==> src/rtl/tia_pkg.sv <==
// Shared TIA constants: horizontal LFSR configuration, its decode states and the object-counter end state.
package tia_pkg;

    localparam int unsigned TIA_HLFSR_WIDTH = 6;
    localparam logic [TIA_HLFSR_WIDTH-1:0] TIA_HLFSR_TAPS = 6'b110000;

    // Decode points expressed as advance counts from state zero.
    localparam int unsigned TIA_HCNT_SHS  = 4;
    localparam int unsigned TIA_HCNT_RHS  = 8;
    localparam int unsigned TIA_HCNT_RCB  = 12;
    localparam int unsigned TIA_HCNT_RHB  = 16;
    localparam int unsigned TIA_HCNT_LRHB = 18;
    localparam int unsigned TIA_HCNT_CNT  = 36;
    localparam int unsigned TIA_HCNT_SHB  = 56;
    localparam int unsigned TIA_OBJ_LAST  = 39;

    typedef logic [TIA_HLFSR_WIDTH-1:0] tia_hstate_t;

    // State reached after 'steps' advances from zero; keeps every decode consistent with the taps.
    function automatic tia_hstate_t tia_hlfsr_walk(input int unsigned steps);
        tia_hstate_t s;
        s = '0;
        for (int unsigned i = 0; i < steps; i++) begin
            s = {s[TIA_HLFSR_WIDTH-2:0], ~^(s & TIA_HLFSR_TAPS)};
        end
        return s;
    endfunction

    localparam tia_hstate_t TIA_HLFSR_END  = tia_hlfsr_walk(TIA_HCNT_SHB);
    localparam tia_hstate_t TIA_HDEC_SHS   = tia_hlfsr_walk(TIA_HCNT_SHS);
    localparam tia_hstate_t TIA_HDEC_RHS   = tia_hlfsr_walk(TIA_HCNT_RHS);
    localparam tia_hstate_t TIA_HDEC_RCB   = tia_hlfsr_walk(TIA_HCNT_RCB);
    localparam tia_hstate_t TIA_HDEC_RHB   = tia_hlfsr_walk(TIA_HCNT_RHB);
    localparam tia_hstate_t TIA_HDEC_LRHB  = tia_hlfsr_walk(TIA_HCNT_LRHB);
    localparam tia_hstate_t TIA_HDEC_CNT   = tia_hlfsr_walk(TIA_HCNT_CNT);
    localparam tia_hstate_t TIA_HDEC_SHB   = tia_hlfsr_walk(TIA_HCNT_SHB);
    localparam tia_hstate_t TIA_OBJ_END    = tia_hlfsr_walk(TIA_OBJ_LAST);

endpackage

==> src/rtl/tia_poly_prescaler.sv <==
// Divide-by-CLK_DIV advance strobe with count enable and synchronous clear.
module tia_poly_prescaler
    import tia_pkg::*;
#(
    parameter int unsigned CLK_DIV = 4
) (
    input  logic clk,
    input  logic rsynl,
    input  logic en,
    input  logic clr,
    output logic tick_c
);

    localparam int unsigned CW = (CLK_DIV > 1) ? $clog2(CLK_DIV) : 1;
    localparam logic [CW-1:0] LAST = CW'(CLK_DIV - 1);

    logic [CW-1:0] cnt;

    assign tick_c = en && (cnt == LAST);

    always_ff @(posedge clk or negedge rsynl) begin
        if (!rsynl) begin
            cnt <= '0;
        end else if (clr) begin
            cnt <= '0;
        end else if (en) begin
            cnt <= (cnt == LAST) ? '0 : cnt + CW'(1);
        end
    end

endmodule

==> src/rtl/tia_poly_counter.sv <==
// XNOR-feedback polynomial counter with programmable end state and state decoders.
// Optional binary advance index enabled by defining TIA_POLY_COUNT_INDEX_EN.
module tia_poly_counter
    import tia_pkg::*;
#(
    parameter int unsigned             WIDTH      = 6,
    parameter logic [WIDTH-1:0]        TAPS       = WIDTH'(6'b110000),
    parameter logic [WIDTH-1:0]        END_STATE  = '0,
    parameter int unsigned             NUM_DEC    = 4,
    parameter logic [NUM_DEC*WIDTH-1:0] DEC_STATES = '0,
    parameter int unsigned             CLK_DIV    = 4
) (
    input  logic               clk,
    input  logic               rsynl,
    input  logic               rsyn,
    input  logic               en,
    output logic [WIDTH-1:0]   state,
    output logic               adv,
    output logic               wrap,
    output logic [NUM_DEC-1:0] dec,
    output logic               rsynd
`ifdef TIA_POLY_COUNT_INDEX_EN
    ,
    output logic [WIDTH-1:0]   index
`endif
);

    logic               tick_c;
    logic               pend;
    logic               pend_nxt_c;
    logic [WIDTH-1:0]   state_nxt_c;
    logic [WIDTH-1:0]   shift_c;
    logic               adv_nxt_c;
    logic               wrap_nxt_c;
    logic               rsynd_nxt_c;
    logic [NUM_DEC-1:0] dec_nxt_c;

    function automatic logic [NUM_DEC-1:0] decode(input logic [WIDTH-1:0] s);
        logic [NUM_DEC-1:0] d;
        for (int unsigned i = 0; i < NUM_DEC; i++) begin
            d[i] = (s == DEC_STATES[i*WIDTH +: WIDTH]);
        end
        return d;
    endfunction

    tia_poly_prescaler #(
        .CLK_DIV (CLK_DIV)
    ) u_prescaler (
        .clk    (clk),
        .rsynl  (rsynl),
        .en     (en),
        .clr    (rsyn),
        .tick_c (tick_c)
    );

    assign shift_c = {state[WIDTH-2:0], ~^(state & TAPS)};

    // Restart beats a tick; the all-ones lockup state is treated like the end state.
    always_comb begin
        state_nxt_c = state;
        adv_nxt_c   = 1'b0;
        wrap_nxt_c  = 1'b0;
        rsynd_nxt_c = 1'b0;
        pend_nxt_c  = pend;
        dec_nxt_c   = dec;
        if (rsyn) begin
            state_nxt_c = '0;
            pend_nxt_c  = 1'b1;
            dec_nxt_c   = decode('0);
        end else if (tick_c) begin
            adv_nxt_c   = 1'b1;
            rsynd_nxt_c = pend;
            pend_nxt_c  = 1'b0;
            if ((state == END_STATE) || (state == '1)) begin
                state_nxt_c = '0;
                wrap_nxt_c  = 1'b1;
            end else begin
                state_nxt_c = shift_c;
            end
            dec_nxt_c = decode(state_nxt_c);
        end
    end

    always_ff @(posedge clk or negedge rsynl) begin
        if (!rsynl) begin
            state <= '0;
            adv   <= 1'b0;
            wrap  <= 1'b0;
            rsynd <= 1'b0;
            pend  <= 1'b0;
            dec   <= decode('0);
        end else begin
            state <= state_nxt_c;
            adv   <= adv_nxt_c;
            wrap  <= wrap_nxt_c;
            rsynd <= rsynd_nxt_c;
            pend  <= pend_nxt_c;
            dec   <= dec_nxt_c;
        end
    end

`ifdef TIA_POLY_COUNT_INDEX_EN
    logic [WIDTH-1:0] index_nxt_c;

    // Advances since the last wrap, restart or reset, saturating.
    always_comb begin
        index_nxt_c = index;
        if (rsyn || (adv_nxt_c && wrap_nxt_c)) begin
            index_nxt_c = '0;
        end else if (adv_nxt_c && (index != '1)) begin
            index_nxt_c = index + WIDTH'(1);
        end
    end

    always_ff @(posedge clk or negedge rsynl) begin
        if (!rsynl) begin
            index <= '0;
        end else begin
            index <= index_nxt_c;
        end
    end
`endif

endmodule

==> config.mk <==
export PLATFORM = asap7
export DESIGN_NAME = tia_poly_counter
export DESIGN_NICKNAME = d
export VERILOG_FILES = /design/src/rtl/tia_pkg.sv /design/src/rtl/tia_poly_prescaler.sv /design/src/rtl/tia_poly_counter.sv
export SDC_FILE = /design/constraint.sdc
export NUM_CORES = 1
export LEC_CHECK = 0
export ABC_CLOCK_PERIOD_IN_PS = 410
export BUFFER_PORTS_ARGS = -buffer_cell BUFx2_ASAP7_75t_R
export CAP_MARGIN = 20
export CORE_MARGIN = 1
export CORE_UTILIZATION = 26
export CORNER = BC
export CTS_BUF_LIST = BUFx8_ASAP7_75t_R
export CTS_CLUSTER_DIAMETER = 50
export DETAILED_ROUTE_END_ITERATION = 12
export PLACE_DENSITY = 0.46
export SYNTH_ARGS = -nofsm -noshare
export SYNTH_HDL_FRONTEND = slang
export SYNTH_SLANG_ARGS = --single-unit
==> constraint.sdc <==
# times in ps, capacitances in fF
create_clock -name clk -period 410 [get_ports clk]
set_clock_uncertainty 15 [all_clocks]
set_input_delay 41 -clock clk [delete_from_list [all_inputs] [get_ports clk]]
set_output_delay 41 -clock clk [all_outputs]
set_load 5 [all_outputs]
==> reports/metrics.yaml, run 1 <==
tritoncts: "built"
syn_area_um2: 9.43
dr.pass1.iters: 3
p_leak_nw: 5.80
port_buffers: 16
cts.clk_slew.worst_paths_ps: 9
nNetsFinal: 95
row_count: 22
slew_headroom_pct: 85.9
overflow: 0
endpoint_kind: "output port"
gp_congestion: 0.467
area_growth_pct: 36.0
initialDrtViolationCount: 12
cts_sinks: 13
placedCellCount: 129
fp.dieW_um: 8.02
worst_ep_required_time_ps: 354
hpwlAfterDp_um: 134
cts_root_buf: "BUFx8"
dieArea_um2: 64.4
cts-htree-levels: 1
gr-usage-all-layers_pct: 3.52
n_fill_cell: 184
hp-class: "in2async"
routed_wl_um: 167
grt_pass1_vias: 661
ioPinCount: 17
startpoint_type: "flop"
fin_setup_tns_ps: 0
finalNonFillerCells: 134
antenna_cells: 0
power_density_nw_per_um2: 6980
vias_per_cell: 4.75
fp.dieH_um: 8.02
synth_cells: 60
drc: 0
pre_cts_slack_ps: 242
multi_input_area_um2: 3.47
drive_above_1_share_pct: 41.1
p_total_mw: 0.0896
rsz0062_at_grt: "no"
wl_per_cell_um: 1.25
numCtsBuffers: 3
setup-violations-final: 0
status: "finished clean"
slew_viol_final: 0
maxCapViolCount: 0
ir_drop_v: 0.00166
setup_slack_ps: 229
fp.coreArea_um2: 35.6
holdWs_ps: 8.06
period_needed_ps: 181
worstSetupPathType: "reg2out"
clock_latency_ps: 32
ff_latch_area_um2: 4.93
syn_area_per_cell_um2: 0.157
initial_core_util_pct: 26.5
ys_seq_elements: 13
num_vias: 637
path_max_fanout: 4
grt_max_degree: 14
final_antenna_net_count: 0
hold_viol_final: 0
yosys_warnings: 1
worstPathArrival_ps: 125
worst_pin_slew_ps: 45.1
max_freq_mhz: 5540
cts_max_path_buffers: 2
post-route-period-util_pct: 44.0
grt_pass1_wl_um: 288
ys_types: 22
seq_area_frac_synth_pct: 52.2
## cells in the mapped netlist
| library cell | number | share of area (%) |
|---|---|---|
| AND2x2 | 2 | 1.9 |
| AND3x1 | 1 | 0.93 |
| AND5x1 | 2 | 2.5 |
| AO21x1 | 2 | 1.9 |
| AO31x2 | 2 | 4.9 |
| AO32x1 | 1 | 1.2 |
| AO32x2 | 5 | 7.0 |
| AOI21x1 | 1 | 1.2 |
| BUFx2 | 3 | 2.3 |
| DFFASRHQNx1 | 13 | 52 |
| INVx1 | 14 | 6.5 |
| INVx3 | 1 | 0.77 |
| INVx4 | 1 | 0.93 |
| NAND2x1 | 1 | 0.93 |
| NAND3x1 | 1 | 1.7 |
| NOR2x1 | 3 | 2.8 |
| OA22x2 | 1 | 1.5 |
| OA31x2 | 1 | 2.3 |
| OR3x4 | 1 | 1.4 |
| OR4x2 | 1 | 1.2 |
| TIEHIx1 | 1 | 0.46 |
| XNOR2x2 | 2 | 3.4 |
## report_power, final
| group | switching [mW] | internal, mW |
|---|---|---|
| clock network | 0.0162 | 0.0336 |
| logic | 0.00504 | 0.00329 |
| registers | 0.00103 | 0.0304 |
## worst max-delay path, cell delays in order (launching register included)
cell and delay (ps):
DFFASRHQNx1 53, INVx1 16, BUFx2 22
## registers in the layout, summed over array words and instances (netlist names)
register / flops
state: 6
u_prescaler.cnt: 2
adv: 1
dec: 1
pend: 1
rsynd: 1
wrap: 1
## per-stage QoR
stage	util (%)	instance area [µm²]
6_report	36.0	12.8
5_1_grt	36.0	12.8
3_3_place_gp	34.2	12.2
4_1_cts	36.0	12.8
2_1_floorplan	-	9.96
3_5_place_dp	34.2	12.2
## cell type report
class	instances	share of cell area (%)
multi-input cells	27	27.0
well taps	44	10.0
inverters	16	6.02
clock buffers	3	4.09
repair buffers	17	9.66
flip-flops and latches	13	38.4
tie cells	13	4.43
clock inverters	1	0.341
## cells in the final DEF, fill, tap and decap left out
cell         count
AND2x2           2
AND3x1           1
AND5x1           2
AO21x1           2
AO31x2           2
AO32x1           1
AO32x2           5
AOI21x1          1
BUFx2           17
BUFx8            3
DFFASRHQNx1     13
INVx1           15
INVx3            1
INVx4            1
NAND2x1          1
NAND3x1          1
NOR2x1           3
OA22x2           1
OA31x2           1
OR3x4            1
OR4x2            1
TIEHIx1         13
XNOR2x2          2
## what timing repair did
action,in CTS,in global routing
setup buffers,0,0
hold buffers,1,0
resized for setup,0,0
endpoints found under the hold margin,12,0
## final timing paths
| path | to | from | slack, ps | cells past startpoint |
|---|---|---|---|---|
| max in group asynchronous | dec[2] | rsynl | 347 | 2 |
| setup reg to reg | state[3] | u_prescaler.cnt[0] | 252 | 3 |
| min in group clk | pend | rsyn | 10 | 2 |
| hold / removal | state[2] | rsynl | 8 | 2 |
| setup / recovery | state[4] | state[4] | 229 | 2 |
| hold reg to reg | rsynd | pend | 33 | 2 |
## cell families (layout without fill, tap and decap cells)
family | count (synthesis) | after routing | synth area share [%]
buf+inv | 19 | 37 | 10.5
compound gates | 13 | 13 | 20.1
flops | 13 | 13 | 52.2
simple gates | 12 | 12 | 13.3
other cells | 1 | 13 | 0.464
xor+xnor | 2 | 2 | 3.40
## metal layers
metal	global-route usage (%)	routed length (µm)
M2	7.38	63
M3	6.84	83
M4	1.20	12
M5	1.85	8
M6	0	0
M7	0	0
No activity file was read; power rests on OpenSTA's default activity.
==> run 2, diff against run 1 <==
--- a/config.mk
+++ b/config.mk
@@ -5,7 +5,7 @@
 export SDC_FILE = /design/constraint.sdc
 export NUM_CORES = 1
 export LEC_CHECK = 0
-export ABC_CLOCK_PERIOD_IN_PS = 410
+export ABC_CLOCK_PERIOD_IN_PS = 190
 export BUFFER_PORTS_ARGS = -buffer_cell BUFx2_ASAP7_75t_R
 export CAP_MARGIN = 20
 export CORE_MARGIN = 1
==> constraint.sdc (replaced) <==
# times in ps, capacitances in fF
create_clock -name clk -period 190 [get_ports clk]
set_clock_uncertainty 15 [all_clocks]
set_input_delay 19 -clock clk [delete_from_list [all_inputs] [get_ports clk]]
set_output_delay 19 -clock clk [all_outputs]
set_load 5 [all_outputs]
==> run 2 against run 1 <==
  * Sequential share of layout area down 0.85 points
  * Final area is 2.3% higher
  * Combinational power rose by 140%
  * Clock power rose by 120%
  * Critical endpoint is now state[2]
  * Power grew 120%
  * Hold slack got worse by 2.9 ps
  * Global-route usage hardly changed
  * Non-clock buffer count grew 4
  * Critical path type is now reg2reg
  * Via count rose by 3.9%
  * Core utilization rose by 0.82 points
  * Die area did not move
==> reports/metrics.yaml, run 2 (synthesized netlist as in run 1, its figures left out) <==
antenna_cells: 0
endpoint_kind: "flop"
gr-usage-all-layers_pct: 3.49
maxCapViolCount: 0
hpwlAfterDp_um: 127
cts-htree-levels: 1
path_max_fanout: 7
nNetsFinal: 99
slew_viol_final: 0
clock_latency_ps: 33
wl_m3_um: 79
drive_above_1_share_pct: 43.6
r2r-end: "state[2]"
ir_drop_v: 0.00372
hp-class: "in2reg"
vias_per_cell: 4.80
area_growth_pct: 39.1
r2r_slack_ps: 33
mostFrequentLayoutCell: "BUFx2"
dieArea_um2: 64.4
dr.pass1.iters: 2
post-route-period-util_pct: 82.9
row_count: 22
startpoint_type: "flop"
p_leak_nw: 5.97
rsz0062_at_grt: "no"
cts_sinks: 13
wl_per_cell_um: 1.17
final_util_pct: 36.9
regMostFlops: "state"
largest_reg_flops: 6
grt.busiest_layer: "M2"
port_buffers: 16
mostFrequentLayoutCells: "BUFx2, INVx1, DFFASRHQNx1, TIEHIx1, AO32x2"
fp.dieW_um: 8.02
numCtsBuffers: 3
worstSetupPathType: "reg2reg"
drt-m2-wl_um: 61
fp.coreArea_um2: 35.6
initial_core_util_pct: 26.5
dr_wl_m4_um: 11
worst_pin_slew_ps: 42.5
worstPathArrival_ps: 161
cts_resized: 0
max_freq_mhz: 6350
final_antenna_net_count: 0
grtUsagem2_pct: 7.33
slew_headroom_pct: 86.7
cts.clk_slew.worst_paths_ps: 9
status: "finished clean"
p_total_mw: 0.196
setup-violations-final: 0
hold_viol_final: 0
use_m4_pct: 1.57
reg2reg_depth: 3
holdWs_ps: 5.13
grt_max_degree: 14
worst_ep_required_time_ps: 194
drc: 0
fp.dieH_um: 8.02
gp_congestion: 0.477
tritoncts: "built"
crit_path_start: "u_prescaler.cnt[0]"
cts_root_buf: "BUFx8"
overflow: 0
critPathCapture: "state[2]"
routed_wl_um: 162
reg_top3: "state x6, u_prescaler.cnt x2"
fin_setup_tns_ps: 0
power_density_nw_per_um2: 14900
grt_pass1_wl_um: 287
initialDrtViolationCount: 10
num_vias: 662
ioPinCount: 17
min-delay-start: "en"
use_m3_pct: 6.65
period_needed_ps: 157
grt_pass1_vias: 634
reg2reg_from: "u_prescaler.cnt[0]"
cts_max_path_buffers: 2
[run 2: final cells by class]
class	count	area (µm²)
clock buffer	3	0.525
clock inverter	1	0.0437
inverter	16	0.773
timing repair buffer	21	1.53
tap	44	1.28
multi-input combinational	27	3.47
tie	13	0.569
fill	188	22.5
sequential	13	4.93
[run 2: per-layer routing]
metal  share of wire (%)  vias up
M1                     -      254
M2                    38      352
M3                    49       39
M4                   6.8       17
M5                   5.6        0
M6                     0        0
M7                     0        -
[run 2: report_power, final]
part	internal, mW	switching [mW]
registers	0.0656	0.00215
logic	0.00845	0.0113
clock network	0.0725	0.0357
[run 2: how the worst min path moves through the flow]
stage,end,slack (ps),depth (start not counted)
after floorplan,dec[2],-22,0
after detailed placement,state[3],8,1
final,u_prescaler.cnt[1],5,3
after global placement,state[1],8,1
after CTS,u_prescaler.cnt[1],5,3
after global routing,u_prescaler.cnt[1],6,3
[run 2: worst max-delay path, stage by stage (launching register included)]
cell and delay [ps]:
DFFASRHQNx1 53, OR4x2 43, INVx4 11, AO32x2 21
[run 2: stage by stage]
step | instance area, µm² | instances | worst slack (ps)
after floorplan | 9.96 | 72 | 39.9
after global placement | 12.2 | 129 | 34.2
after detailed placement | 12.2 | 129 | 34.4
after CTS | 13.1 | 138 | 32.5
after global routing | 13.1 | 138 | 28.3
final | 13.1 | 138 | 32.5
[run 2: timing repair]
| action | in CTS | in global routing |
|---|---|---|
| hold buffers | 5 | 0 |
| hold endpoints to repair | 19 | 0 |
| setup buffers | 0 | 0 |
==> run 3, diff against run 2 <==
--- a/config.mk
+++ b/config.mk
@@ -5,7 +5,7 @@
 export SDC_FILE = /design/constraint.sdc
 export NUM_CORES = 1
 export LEC_CHECK = 0
-export ABC_CLOCK_PERIOD_IN_PS = 190
+export ABC_CLOCK_PERIOD_IN_PS = 140
 export BUFFER_PORTS_ARGS = -buffer_cell BUFx2_ASAP7_75t_R
 export CAP_MARGIN = 20
 export CORE_MARGIN = 1
@@ -14,7 +14,7 @@
 export CTS_BUF_LIST = BUFx8_ASAP7_75t_R
 export CTS_CLUSTER_DIAMETER = 50
 export DETAILED_ROUTE_END_ITERATION = 12
-export PLACE_DENSITY = 0.46
+export PLACE_DENSITY = 0.48
 export SYNTH_ARGS = -nofsm -noshare
 export SYNTH_HDL_FRONTEND = slang
 export SYNTH_SLANG_ARGS = --single-unit
==> constraint.sdc (replaced) <==
# times in ps, capacitances in fF
create_clock -name clk -period 140 [get_ports clk]
set_clock_uncertainty 15 [all_clocks]
set_input_delay 14 -clock clk [delete_from_list [all_inputs] [get_ports clk]]
set_output_delay 14 -clock clk [all_outputs]
set_load 5 [all_outputs]
==> run 3 against run 2 <==
  * The flow now finishes with violations (setup timing)
  * First-iteration DRC count up 140%
  * Sequential power up 34%
  * Core utilization up 3.9 points
  * Die area unchanged
  * Wire length up 10%
  * Final area up 11%
  * Cell count up 9.4%
  * Hold slack worse by 3.2 ps
  * Worst setup slack worse by 42 ps
  * Non-clock buffer count up 13
  * Largest cell class unchanged
  * Largest power group unchanged
==> reports/metrics.yaml, run 3 (synthesized netlist as in run 1, its figures left out) <==
worst_pin_slew_ps: 43.7
fp.dieW_um: 8.02
setup-violations-final: 14
mostFrequentLayoutCell: "BUFx3"
path_max_fanout: 3
routed_wl_um: 179
hp-class: "in2reg"
postLayoutCellArea_um2: 14.5
fp.coreArea_um2: 35.6
reg_top3: "state x6, u_prescaler.cnt x2"
dieArea_um2: 64.4
max_freq_mhz: 6700
cpPeakStageDelay_ps: 49
wl_per_cell_um: 1.19
p_leak_nw: 7.95
slew_viol_final: 0
overflow: 0
drive_above_1_share_pct: 52.3
p_total_mw: 0.276
holdWs_ps: 1.91
hpwlAfterDp_um: 136
grt_pass1_wl_um: 294
placedCellCount: 140
fp.dieH_um: 8.02
drc: 0
vias_per_cell: 4.65
ioPinCount: 17
place_area_um2: 13.2
slowest_stage: "DFFASRHQNx1"
n_fill_cell: 185
endpoint_kind: "flop"
initial_core_util_pct: 26.5
grt_max_degree: 14
final_antenna_net_count: 0
period_needed_ps: 149
cts_root_buf: "BUFx8"
post-route-period-util_pct: 107
violations: "setup timing"
antenna_cells: 0
setup_slack_ps: -9.20
clock_latency_ps: 33
path_cells: "AND5x1 > AO31x2 > OA22x2"
cts-htree-levels: 1
rsz0062_at_grt: "yes"
nNetsFinal: 112
ir_drop_v: 0.00608
cts_sinks: 13
hold_viol_final: 0
cts_max_path_buffers: 2
row_count: 22
port_buffers: 16
dr.pass1.iters: 2
mostFrequentLayoutCells: "BUFx3, INVx1, DFFASRHQNx1, TIEHIx1, BUFx2"
status: "finished with violations"
worst_ep_required_time_ps: 145
worstSetupPathType: "reg2reg"
grt_pass1_vias: 681
maxCapViolCount: 0
finalNonFillerCells: 151
gp_congestion: 0.494
tritoncts: "built"
regMostFlops: "state"
cts.clk_slew.worst_paths_ps: 9
slew_headroom_pct: 86.3
power_density_nw_per_um2: 19000
area_growth_pct: 53.9
largest_reg_flops: 6
initialDrtViolationCount: 24
gr-usage-all-layers_pct: 3.73
startpoint_type: "flop"
num_vias: 702
numCtsBuffers: 3
worstPathArrival_ps: 154
-- run 3: cell types whose count changed in the layout (fill, tap and decap cells not counted) --
cell	change
BUFx3	+20
BUFx2	-8
INVx1	-2
INVx2	+2
AND2x2	-1
AND2x4	+1
BUFx6f	+1
-- run 3: per-stage QoR --
step           TNS (ps)  utilization [%]  worst slack [ps]
2_1_floorplan     -66.3                -             -9.53
3_3_place_gp      -47.7             36.9             -9.11
3_5_place_dp      -51.3             36.9             -11.4
4_1_cts           -89.0             40.0             -9.61
5_1_grt            -136             40.8             -12.0
6_report          -79.7             40.8             -9.20
-- run 3: what timing repair did --
item	4_1_cts	5_1_grt
gates resized for setup	6	8
endpoints found under the hold margin	18	0
cloned	0	0
pin swaps	3	5
endpoints found under the setup margin	14	19
hold buffers	6	0
setup buffers	0	1
-- run 3: cell type report --
type | count | area, µm² | area share [%]
multi-input combinational | 27 | 3.53 | 24.3
clock buffer | 3 | 0.525 | 3.61
tie | 13 | 0.569 | 3.92
tap | 44 | 1.28 | 8.84
clock inverter | 1 | 0.0437 | 0.301
sequential | 13 | 4.93 | 33.9
inverter | 16 | 0.802 | 5.52
timing repair buffer | 34 | 2.84 | 19.6
-- run 3: worst max-delay path: cells and delay by family, from the launching register on --
kind | cells | cell delay (ps)
flops | 1 | 49
simple gates | 1 | 36
compound gates | 2 | 36
-- run 3: path summary, 6_finish.rpt --
path                          start            endpoint  slack (ps)  depth (start not counted)
max reg2reg                state[3]              dec[2]          -9                          3
max                        state[3]              dec[2]          -9                          3
min in group asynchronous     rsynl  u_prescaler.cnt[1]           3                          4
min reg2reg                    pend               rsynd          32                          2
min                            rsyn  u_prescaler.cnt[1]           2                          4
max in group asynchronous     rsynl              dec[2]          81                          4
-- run 3: report_power, final --
group | leakage [nW] | total (mW) | switching [mW] | internal [mW]
logic | 6.11 | 0.0356 | 0.0181 | 0.0175
clock network | 0.473 | 0.150 | 0.0512 | 0.0985
registers | 1.37 | 0.0909 | 0.00191 | 0.0890
total | 7.95 | 0.276 | 0.0713 | 0.205
-- run 3: layer usage --
| metal | wire, µm | vias up | track usage, % |
|---|---|---|---|
| M2 | 68 | 373 | 7.43 |
| M6 | 0 | 0 | 0 |
| M1 | - | 280 | - |
| M4 | 22 | 9 | 2.45 |
| M3 | 81 | 40 | 6.35 |
| M5 | 8 | 0 | 2.38 |
| M7 | 0 | - | 0 |
